## src/rtl/irq_controller.sv

```systemverilog
// Fixed-priority interrupt controller: rising-edge capture on up to 16 sources,
// masking, a registered CPU request, ID latch on ack and end-of-interrupt handshake.
module irq_controller #(
  parameter int N_SRC      = 16,
  parameter int DATA_WIDTH = 32
) (
  input  logic                  clk,
  input  logic                  rst,
  input  logic                  ce,
  input  logic                  rw,
  input  logic [3:0]            address,
  input  logic [DATA_WIDTH-1:0] data_in,
  output logic [DATA_WIDTH-1:0] data_out,
  input  logic [N_SRC-1:0]      irq_src,
  output logic                  intr,
  input  logic                  ack
);

  localparam logic [3:0] ADDR_MASK    = 4'h0;
  localparam logic [3:0] ADDR_PENDING = 4'h1;
  localparam logic [3:0] ADDR_ID      = 4'h2;
  localparam logic [3:0] ADDR_EOI     = 4'h3;

  typedef enum logic [1:0] {
    IDLE    = 2'd0,
    REQUEST = 2'd1,
    SERVICE = 2'd2
  } state_t;

  // Lowest set index wins; index 0 has the highest priority.
  function automatic logic [3:0] prio_enc(input logic [N_SRC-1:0] v);
    logic [3:0] idx;
    idx = 4'd0;
    for (int i = N_SRC - 1; i >= 0; i--) begin
      if (v[i]) begin
        idx = 4'(i);
      end else begin
        idx = idx;
      end
    end
    return idx;
  endfunction

  function automatic logic [N_SRC-1:0] one_hot(input logic [3:0] idx);
    logic [N_SRC-1:0] oh;
    for (int i = 0; i < N_SRC; i++) begin
      oh[i] = (4'(i) == idx);
    end
    return oh;
  endfunction

  state_t           state_q, state_d;
  logic             intr_q, intr_d;
  logic [N_SRC-1:0] mask_q, mask_d;
  logic [N_SRC-1:0] pending_q, pending_d;
  logic [N_SRC-1:0] src_q, src_d;
  logic             armed_q, armed_d;
  logic             id_valid_q, id_valid_d;
  logic [3:0]       id_idx_q, id_idx_d;

  logic             wr_en_s;
  logic             eoi_wr_s;
  logic [N_SRC-1:0] set_s;
  logic [N_SRC-1:0] w1c_s;
  logic [N_SRC-1:0] ack_clr_s;
  logic [N_SRC-1:0] req_s;
  logic [3:0]       winner_s;

  assign intr = intr_q;

  // Register writes, edge capture and pending-bit update.
  always_comb begin
    wr_en_s  = ce && rw;
    eoi_wr_s = wr_en_s && (address == ADDR_EOI);
    src_d    = irq_src;
    armed_d  = 1'b1;
    req_s    = pending_q & mask_q;
    winner_s = prio_enc(req_s);

    // The first edge after reset only loads src_q, so a line held high
    // through reset is not mistaken for a fresh rising edge.
    if (armed_q) begin
      set_s = irq_src & ~src_q;
    end else begin
      set_s = {N_SRC{1'b0}};
    end

    if (wr_en_s && (address == ADDR_MASK)) begin
      mask_d = data_in[N_SRC-1:0];
    end else begin
      mask_d = mask_q;
    end

    if (wr_en_s && (address == ADDR_PENDING)) begin
      w1c_s = data_in[N_SRC-1:0];
    end else begin
      w1c_s = {N_SRC{1'b0}};
    end

    if ((state_q == REQUEST) && ack && (req_s != {N_SRC{1'b0}})) begin
      ack_clr_s = one_hot(winner_s);
    end else begin
      ack_clr_s = {N_SRC{1'b0}};
    end

    pending_d = (pending_q & ~(w1c_s | ack_clr_s)) | set_s;
  end

  // Request/acknowledge/EOI sequencing.
  always_comb begin
    state_d    = state_q;
    intr_d     = intr_q;
    id_valid_d = id_valid_q;
    id_idx_d   = id_idx_q;
    case (state_q)
      IDLE: begin
        if (req_s != {N_SRC{1'b0}}) begin
          state_d = REQUEST;
          intr_d  = 1'b1;
        end else begin
          intr_d  = 1'b0;
        end
      end
      REQUEST: begin
        if (ack && (req_s != {N_SRC{1'b0}})) begin
          state_d    = SERVICE;
          intr_d     = 1'b0;
          id_valid_d = 1'b1;
          id_idx_d   = winner_s;
        end else if (ack) begin
          state_d    = IDLE;
          intr_d     = 1'b0;
          id_valid_d = 1'b0;
          id_idx_d   = 4'd0;
        end else if (req_s == {N_SRC{1'b0}}) begin
          state_d = IDLE;
          intr_d  = 1'b0;
        end else begin
          intr_d  = 1'b1;
        end
      end
      SERVICE: begin
        intr_d = 1'b0;
        if (eoi_wr_s) begin
          state_d    = IDLE;
          id_valid_d = 1'b0;
        end else begin
          state_d = SERVICE;
        end
      end
      default: begin
        state_d = IDLE;
        intr_d  = 1'b0;
      end
    endcase
  end

  // State registers.
  always_ff @(posedge clk or negedge rst) begin
    if (!rst) begin
      state_q    <= IDLE;
      intr_q     <= 1'b0;
      mask_q     <= {N_SRC{1'b0}};
      pending_q  <= {N_SRC{1'b0}};
      src_q      <= {N_SRC{1'b0}};
      armed_q    <= 1'b0;
      id_valid_q <= 1'b0;
      id_idx_q   <= 4'd0;
    end else begin
      state_q    <= state_d;
      intr_q     <= intr_d;
      mask_q     <= mask_d;
      pending_q  <= pending_d;
      src_q      <= src_d;
      armed_q    <= armed_d;
      id_valid_q <= id_valid_d;
      id_idx_q   <= id_idx_d;
    end
  end

  // Combinational read mux; anything not selected reads zero.
  always_comb begin
    data_out = {DATA_WIDTH{1'b0}};
    if (ce && !rw) begin
      case (address)
        ADDR_MASK:    data_out[N_SRC-1:0] = mask_q;
        ADDR_PENDING: data_out[N_SRC-1:0] = pending_q;
        ADDR_ID: begin
          data_out[DATA_WIDTH-1] = id_valid_q;
          data_out[3:0]          = id_idx_q;
        end
        default:      data_out = {DATA_WIDTH{1'b0}};
      endcase
    end else begin
      data_out = {DATA_WIDTH{1'b0}};
    end
  end

endmodule
```

## config.mk

```make
export PLATFORM = ihp-sg13g2
export DESIGN_NAME = irq_controller
export DESIGN_NICKNAME = d
export VERILOG_FILES = /design/src/rtl/irq_controller.sv
export SDC_FILE = /design/constraint.sdc
export NUM_CORES = 1
export LEC_CHECK = 0
export BUFFER_PORTS_ARGS = -buffer_cell sg13g2_buf_2
export CAP_MARGIN = 20
export CORE_MARGIN = 24
export CORE_UTILIZATION = 25
export CTS_CLUSTER_DIAMETER = 40
export DETAILED_ROUTE_END_ITERATION = 8
export SYNTH_ARGS = -nofsm -noshare
export SYNTH_HDL_FRONTEND = slang
export SYNTH_SLANG_ARGS = --single-unit
```

## constraint.sdc

```tcl
create_clock -name clk -period 1.15 [get_ports clk]
set_input_delay 0.23 -clock clk [delete_from_list [all_inputs] [get_ports clk]]
set_output_delay 0.23 -clock clk [all_outputs]
set_load 0.05 [all_outputs]
```

==> out/qor.yml, run 1 <==
status: "finished with violations"
violations: "max-fanout violations, negative setup slack"
detail_route.iter0.violations: 154
syn_avg_cell_area_um2: 16.9
cts_buffer_count: 17
final_layout_size_suffix_gt1_frac: 0.305
post_cts_clock_slew_at_the_launch_and_capture_registers_of_the_worst_setup_and_hold_paths_ns: 0.03
cts.sink_count: 57
max_stage_delay_on_crit_path_ns: 0.19
die_area_um2: 37500
number_of_flip_flops_and_latches_in_the_synthesized_netlist: 57
critical_path.cell_chain: "buf_1 > a22oi_1 > buf_2 > nand2_2 > nor3_2 > nand3_1 > buf_2 > a22oi_1 > o21ai_1"
relSlewSlack: 0.905
grt_setup_unrepaired: "true"
post_route_antenna_net_violation_count: 0
fin_ws_ns: -0.136
min_period_ns: 1.29
place.gp.congestion: 0.501
setup.worst_path.start_class: "flop"
number_of_max_slew_violations_in_the_final_report: 0
tritoncts: "built"
hold_path_class: "input pin to flop"
antenna_violations_before_repair: 0
final.hold.worst_slack_ns: 0.0292
placeableCoreArea_um2: 20300
tapCellCount: 0
avgViaCountPerCell: 5.75
std_cell_rows: 37
first_global_vias: 3047
root_buffer: "sg13g2_buf_8"
critical_path_data_required_time_ns: 1.32
cellPowerDensity_nw_per_um2: 949
critical_path.max_fanout: 4
syn_inst: 314
worst_ir_drop_vdd_mv: 11.4
yosysWarningCount: 1
ys_dominant_reg_cell: "sg13g2_dfrbpq_1"
clock-skew-final_ns: 0.00545
setup.worst_path.class: "flop to flop"
detail_route.wl_per_cell_um: 28.6
dp_hpwl_um: 11300
maximum_number_of_pins_on_one_net_before_global_route_repair: 17
chipWidth_um: 194
finalNetCount: 561
h-tree-depth: 4
starting_density_of_the_core: 0.261
area_growth_syn_to_layout_pct: 56.0
gr-usage-all-layers: 0.0535
number_of_buffer_and_inverter_stages_on_the_critical_path: 3
cp_top_family: "simple AND/OR/NAND/NOR gates"
synth.lib_cells_used.distinct: 28
die_y_um: 194
route.detailed.drc: 0
cellLeakagePower_uw: 0.823
synth_seq_area_share: 0.526
antenna_cells: 0
number_of_max_fanout_violations_in_the_final_report: 1
maxCapViolCount: 0
rrSetupSlack_ns: -0.14
cp-end-kind: "flop"
routed-via-count: 2928
detail_route.first_pass.iterations: 4
fmaxAchievable_mhz: 778
grt_overflow: 0
clk_latency_ns: 0.30
setup-violations-final: 33
grt_pass1_wl_um: 21500
layout.cells.non_filler: 509
critical_path_arrival_ns: 1.46
placement.setup.worst_slack_ns: -0.236
number_of_hold_violations_in_the_final_report: 0
synth.cell_area_um2: 5310
critical-path-slowest-cell: "sg13g2_dfrbpq_2"
io-pin-count: 90
port_buffers: 58
clock_path_buffers: 2
placed_cells_incl_taps: 459
tightest_slew_ns: 0.239
postRouteWirelength_um: 14600
period_share: 1.12
## layout by cell type (no fill, tap or decap), types with 8 or more instances in the layout
cell type         n
sg13g2_nand3b_1   9
sg13g2_dfrbpq_1  53
sg13g2_nor2_2    13
sg13g2_buf_1     84
sg13g2_buf_16    21
sg13g2_buf_2     60
sg13g2_a21o_1    10
sg13g2_mux2_1    16
sg13g2_inv_1     27
sg13g2_nand2_2    8
sg13g2_tielo     15
sg13g2_a22oi_1   33
sg13g2_nand2_1   20
sg13g2_o21ai_1   28
sg13g2_a21oi_1   10
sg13g2_buf_8     30
## report_power, final
group	total, µW	internal, µW	switching [µW]
clock	2890	2100	792
sequential	3300	3140	166
combinational	1660	775	890
## cell families after synthesis
| logic type | synth area share |
|---|---|
| and+or+nand+nor | 0.174 |
| AOI/OAI and AO/OA | 0.174 |
| DFF | 0.526 |
| buffers and inverters | 0.0677 |
| muxes | 0.0547 |
| other | 0.00274 |
## metal layers
metal,global-route usage,vias up,wire length (µm)
Metal5,0,-,0
Metal3,0.0849,84,6320
Metal2,0.134,1333,7550
Metal1,-,1511,-
Metal4,0,0,685
## cells in the mapped netlist (3+ instances only)
cell,instances,area [µm²]
sg13g2_nand2_1,28,203
sg13g2_and4_1,3,43.5
sg13g2_a221oi_1,4,58.1
sg13g2_nor3_1,4,36.3
sg13g2_and2_1,7,63.5
sg13g2_nor2b_1,8,72.6
sg13g2_dfrbpq_1,57,2790
sg13g2_nand2b_1,4,36.3
sg13g2_mux2_1,16,290
sg13g2_o21ai_1,28,254
sg13g2_nor2_1,18,131
sg13g2_buf_2,3,27.2
sg13g2_nand3b_1,9,114
sg13g2_buf_1,22,160
sg13g2_inv_1,23,125
sg13g2_a21o_1,10,127
sg13g2_nand3_1,7,63.5
sg13g2_a22oi_1,33,358
sg13g2_a21oi_1,14,127
sg13g2_and3_1,3,38.1
## stage by stage
| step | utilization | setup TNS (ns) | total power (µW) | area [µm²] |
|---|---|---|---|---|
| after floorplan | - | -0.868 | 4050 | 5470 |
| after global placement | 0.324 | -7.81 | 4630 | 6600 |
| after detailed placement | 0.324 | -9.07 | 4680 | 6600 |
| after CTS | 0.396 | -1.73 | 7800 | 8060 |
| after global routing | 0.407 | -4.76 | 8190 | 8280 |
| final | 0.407 | -2.59 | 7860 | 8280 |
## area by class of cell
class	instances	area, µm²
Clock buffer	17	749
Clock inverter	7	38.1
Fill cell	1276	12100
Inverter	23	145
Multi-Input combinational cell	205	2270
Sequential cell	57	2800
Tie cell	16	116
Timing Repair Buffer	184	2160
## path summary, 6_finish.rpt
check | from | end | depth (start not counted)
setup / recovery | mask_q[7]$_DFFE_PN0P_ | pending_q[12]$_DFF_PN0_ | 9
hold reg to reg | src_q[1]$_DFF_PN0_ | pending_q[1]$_DFF_PN0_ | 1
max in group asynchronous | rst | src_q[11]$_DFF_PN0_ | 3
min in group asynchronous | rst | mask_q[7]$_DFFE_PN0P_ | 1
hold / removal | irq_src[12] | src_q[12]$_DFF_PN0_ | 1
setup reg to reg | mask_q[7]$_DFFE_PN0P_ | pending_q[12]$_DFF_PN0_ | 9
## registers in the layout (all words and copies together) (netlist names)
register / cells
mask_q: 16
pending_q: 16
src_q: 16
id_idx_q: 4
state_q: 2
armed_q: 1
id_valid_q: 1
intr: 1
## timing repair
| action | in CTS | in global routing |
|---|---|---|
| endpoints found under the hold margin | 0 | 2 |
| endpoints found under the setup margin | 35 | 35 |
| resized for setup | 77 | 24 |
| hold buffers | 0 | 2 |
| gates cloned | 0 | 0 |
| pin swaps | 46 | 24 |
| setup buffers | 19 | 8 |
Power figures use the tool's default switching activity.
==> inputs of run 2 (changes only) <==
- PLACE_DENSITY: default -> 0.45
- REMOVE_ABC_BUFFERS: default -> 1
==> run 2 against run 1 <==
The flow still finishes with violations (max-fanout violations, negative setup slack). Global-route usage is essentially flat. Sequential power is essentially flat. Non-clock buffer count grew 3. Total power grew 1.5%. Die area is the same. Final area shrank 0.77%. Worst setup slack gained 0.0086 ns. Wire length shrank 1.8%. First-iteration DRC count shrank 33%. Sequential cell count is the same. Via count shrank 3.8%.
==> out/qor.yml, run 2 (synthesis results as in run 1) <==
maximum_number_of_pins_on_one_net_before_global_route_repair: 17
critical_path_data_required_time_ns: 1.33
grt_setup_unrepaired: "true"
grt_overflow: 0
hold_path_startpoint: "irq_src[1]"
cellPowerDensity_nw_per_um2: 970
avgViaCountPerCell: 5.50
final_layout_size_suffix_gt1_frac: 0.305
clk_latency_ns: 0.29
setup_total_negative_slack_ns: -1.85
number_of_max_slew_violations_in_the_final_report: 0
status: "finished with violations"
grt_pass1_wl_um: 21500
place.gp.congestion: 0.482
h-tree-depth: 4
port_buffers: 58
finalNetCount: 564
postRouteWirelength_um: 14300
dp_hpwl_um: 11200
cts_buffer_count: 17
layout.cells.most_common_list: "sg13g2_buf_1, sg13g2_buf_2, sg13g2_dfrbpq_1, sg13g2_a22oi_1, sg13g2_inv_1"
max_stage_delay_on_crit_path_ns: 0.23
placed_cells_incl_taps: 471
final.hold.worst_slack_ns: 0.0286
die_y_um: 194
antenna_violations_before_repair: 0
clock-skew-final_ns: 0.00387
chipWidth_um: 194
tritoncts: "built"
violations: "max-fanout violations, negative setup slack"
filler_cell_count: 1294
first_global_vias: 3133
cp-end-kind: "flop"
clock_path_buffers: 2
route.detailed.drc: 0
tapCellCount: 0
critical_path.max_fanout: 4
layout.cells.non_filler: 512
placeableCoreArea_um2: 20300
std_cell_rows: 37
regToRegStartpoint: "mask_q[15]$_DFFE_PN0P_"
maxCapViolCount: 0
tightest_slew_ns: 0.275
relSlewSlack: 0.890
antenna_cells: 0
gr-usage-all-layers: 0.0531
detail_route.iter0.violations: 103
number_of_max_fanout_violations_in_the_final_report: 1
cellLeakagePower_uw: 0.821
min_period_ns: 1.28
worst_ir_drop_vdd_mv: 12.2
io-pin-count: 90
post_route_antenna_net_violation_count: 0
critical_path.cell_chain: "a22oi_1 > nand2b_1 > a221oi_1 > o21ai_1 > buf_1 > nand3b_1 > a21o_1"
detail_route.first_pass.iterations: 4
die_area_um2: 37500
detail_route.wl_per_cell_um: 27.9
hold_path_class: "input pin to flop"
critical_path_arrival_ns: 1.46
routed-via-count: 2818
root_buffer: "sg13g2_buf_8"
critical-path-slowest-cell: "sg13g2_o21ai_1"
layout_commonest_cell: "sg13g2_buf_1"
period_share: 1.11
fmaxAchievable_mhz: 783
number_of_hold_violations_in_the_final_report: 0
setup-violations-final: 33
largest_registers: "mask_q: 16 flops, pending_q: 16 flops, src_q: 16 flops"
crit_path_start: "mask_q[15]$_DFFE_PN0P_"
post_cts_clock_slew_at_the_launch_and_capture_registers_of_the_worst_setup_and_hold_paths_ns: 0.03
setup.worst_path.class: "flop to flop"
setup.worst_path.start_class: "flop"
cts.sink_count: 57
starting_density_of_the_core: 0.261
fin_ws_ns: -0.127
area_growth_syn_to_layout_pct: 54.8
-- run 2: changes by cell type in the layout (fill, tap and decap cells not counted), sizes merged --
cell / delta
buf: +5
dlygate4sd3: -2
-- run 2: worst paths after layout --
check	to	slack, ns	depth (start not counted)
min reg2reg	pending_q[1]$_DFF_PN0_	0.26	1
max	pending_q[9]$_DFF_PN0_	-0.13	7
max in group asynchronous	id_idx_q[3]$_DFFE_PN0P_	0.64	2
max reg2reg	pending_q[9]$_DFF_PN0_	-0.13	7
min in group asynchronous	src_q[10]$_DFF_PN0_	0.20	1
min	src_q[1]$_DFF_PN0_	0.03	1
-- run 2: through the flow --
stage	total power (µW)	util	area, µm²	setup WS [ns]
final	7970	0.404	8210	-0.127
after global routing	8320	0.404	8210	-0.219
after CTS	7940	0.399	8110	-0.136
after detailed placement	4790	0.330	6720	-0.227
after global placement	4780	0.330	6720	-0.204
after floorplan	4010	-	5170	-0.317
-- run 2: timing repair --
action | CTS | global route
setup buffers | 11 | 8
resized for setup | 83 | 14
pin swaps | 26 | 22
endpoints found under the setup margin | 35 | 35
hold buffers | 0 | 0
-- run 2: cell type report --
class | count | area (µm²) | area share
flip-flops and latches | 57 | 2810 | 0.342
multi-input cells | 205 | 2280 | 0.277
repair buffers | 187 | 2090 | 0.254
clock buffers | 17 | 749 | 0.0912
inverters | 23 | 138 | 0.0168
tie cells | 16 | 116 | 0.0141
clock inverters | 7 | 38.1 | 0.00464
-- run 2: where the power goes --
| part | switching (µW) | internal, µW |
|---|---|---|
| registers | 163 | 3140 |
| clock network | 804 | 2100 |
| logic | 911 | 853 |
| total | 1880 | 6090 |
-- run 2: per-layer routing --
layer   wire length, µm  GRT usage  part of all wire
Metal2             7310      0.124              0.51
Metal3             6890     0.0918              0.48
Metal4              112          0            0.0078
Metal5                0          0                 0
-- run 2: critical path, delay by kind of cell (launching register included) --
kind | cells | cell delay [ns]
AO/OA/AOI/OAI | 4 | 0.59
buffers and inverters | 1 | 0.14
AND/OR/NAND/NOR | 2 | 0.25
flip-flops | 1 | 0.19
==> inputs of run 3 (changes only) <==
- SLEW_MARGIN: default -> 30
- clock period: 1.15 -> 1.1 ns (I/O delays scaled with it)
==> run 3 against run 2 <==
The run still ends with max-fanout violations, negative setup slack unresolved. Utilization up 1.7 points. Wire length up 1.6%. Register-to-register slack worse by 0.02 ns. Die area unchanged. Critical endpoint is now pending_q[7]$_DFF_PN0_.
==> out/qor.yml, run 3 (synthesis results as in run 1) <==
tightest_slew_ns: 0.279
die_y_um: 194
cellPowerDensity_nw_per_um2: 988
layout_commonest_cell: "sg13g2_buf_1"
placeableCoreArea_um2: 20300
seqPwrFrac: 0.410
postRouteWirelength_um: 14500
detail_route.wl_per_cell_um: 27.2
avgViaCountPerCell: 5.40
critical_path.max_fanout: 4
maxCapViolCount: 0
clk_latency_ns: 0.30
setup.worst_path.start_class: "flop"
layout.cells.most_common_list: "sg13g2_buf_1, sg13g2_buf_2, sg13g2_dfrbpq_1, sg13g2_a22oi_1, sg13g2_buf_8"
maximum_number_of_pins_on_one_net_before_global_route_repair: 17
port_buffers: 58
final.hold.worst_slack_ns: 0.0260
cellLeakagePower_uw: 0.809
fin_ws_ns: -0.144
placed_cell_area_um2: 6800
number_of_max_fanout_violations_in_the_final_report: 1
clock-skew-final_ns: 0.0105
critical_path_arrival_ns: 1.41
grt_overflow: 0
post_cts_clock_slew_at_the_launch_and_capture_registers_of_the_worst_setup_and_hold_paths_ns: 0.03
netSwitchingFraction: 0.232
grt_setup_unrepaired: "true"
min_period_ns: 1.24
grt_pass1_wl_um: 21700
clock_path_buffers: 2
routed-via-count: 2886
number_of_hold_violations_in_the_final_report: 0
io-pin-count: 90
period_share: 1.13
cp-end-kind: "flop"
starting_density_of_the_core: 0.261
largest_registers: "mask_q: 16 flops, pending_q: 16 flops, src_q: 16 flops"
hold_path_class: "input pin to flop"
gr-usage-all-layers: 0.0533
antenna_violations_before_repair: 0
std_cell_rows: 37
number_of_max_slew_violations_in_the_final_report: 0
finalNetCount: 586
clock_power_share: 0.356
finalInstanceArea_um2: 8560
dp_hpwl_um: 11400
area_growth_syn_to_layout_pct: 61.4
place.gp.congestion: 0.483
die_area_um2: 37500
h-tree-depth: 4
cts_buffer_count: 17
worst_ir_drop_vdd_mv: 15.0
relSlewSlack: 0.889
detail_route.first_pass.iterations: 4
cts.sink_count: 57
final_layout_size_suffix_gt1_frac: 0.322
root_buffer: "sg13g2_buf_8"
fmaxAchievable_mhz: 804
internal_pwr_total_uw: 6490
netSwitchingPower_uw: 1960
violations: "max-fanout violations, negative setup slack"
filler_cell_count: 1267
tapCellCount: 0
status: "finished with violations"
setup.worst_path.class: "flop to flop"
placement.setup.worst_slack_ns: -0.294
first_global_vias: 3142
post_route_antenna_net_violation_count: 0
setup-violations-final: 34
chipWidth_um: 194
route.detailed.drc: 0
detail_route.iter0.violations: 64
tritoncts: "built"
antenna_cells: 0
critical_path_data_required_time_ns: 1.27
power.share.combinational: 0.234
run 3: critical path, cell delays in order (launching register included):
cell	delay, ns
sg13g2_dfrbpq_1	0.20
sg13g2_a22oi_1	0.12
sg13g2_nand2b_1	0.10
sg13g2_a221oi_1	0.19
sg13g2_o21ai_1	0.16
sg13g2_buf_2	0.11
sg13g2_nor2b_2	0.07
sg13g2_buf_2	0.11
sg13g2_o21ai_1	0.07
run 3: stage by stage:
step	setup TNS, ns	utilization	total power (µW)	instances
2_1_floorplan	-15.11	-	4190	301
3_3_place_gp	-8.35	0.334	5000	479
3_5_place_dp	-8.79	0.334	5010	479
4_1_cts	-3.47	0.406	8260	520
5_1_grt	-5.92	0.421	8840	534
6_report	-2.95	0.421	8460	534
run 3: worst paths after layout:
kind / from / slack [ns] / to / depth (start not counted)
setup / recovery: mask_q[13]$_DFFE_PN0P_ / -0.14 / pending_q[7]$_DFF_PN0_ / 8
hold / removal: irq_src[14] / 0.03 / src_q[14]$_DFF_PN0_ / 1
setup reg to reg: mask_q[13]$_DFFE_PN0P_ / -0.14 / pending_q[7]$_DFF_PN0_ / 8
hold reg to reg: src_q[1]$_DFF_PN0_ / 0.26 / pending_q[1]$_DFF_PN0_ / 1
max in group asynchronous: rst / 0.64 / pending_q[0]$_DFF_PN0_ / 3
min in group asynchronous: rst / 0.13 / src_q[10]$_DFF_PN0_ / 1
run 3: power groups by stage:
stage	sequential [µW]	combinational (µW)	clock (µW)
floorplan	3480	712	0
global placement	3460	1540	0
detailed placement	3460	1560	0
CTS	3450	1750	3050
global route	3500	2180	3150
finish	3470	1980	3010
run 3: metal layers:
metal | track usage | wire length [µm] | vias up
Metal2 | 0.122 | 7400 | 1278
Metal3 | 0.0936 | 6980 | 39
Metal4 | 0.000240 | 158 | 0
Metal5 | 0 | 0 | -
Metal1 | - | - | 1569
run 3: cell type report:
class / count / area (µm²) / share of cell area
inverters: 23 / 127 / 0.0148
tie cells: 16 / 116 / 0.0136
repair buffers: 209 / 2430 / 0.284
flip-flops and latches: 57 / 2810 / 0.329
clock buffers: 17 / 749 / 0.0875
multi-input cells: 205 / 2290 / 0.267
clock inverters: 7 / 38.1 / 0.00445
run 3: timing repair:
item,in CTS,in global routing
setup buffers,17,18
hold buffers,0,5
endpoints found under the setup margin,35,39
resized for setup,85,31
gates cloned,0,0
pin swaps,36,38
hold endpoints to repair,0,5
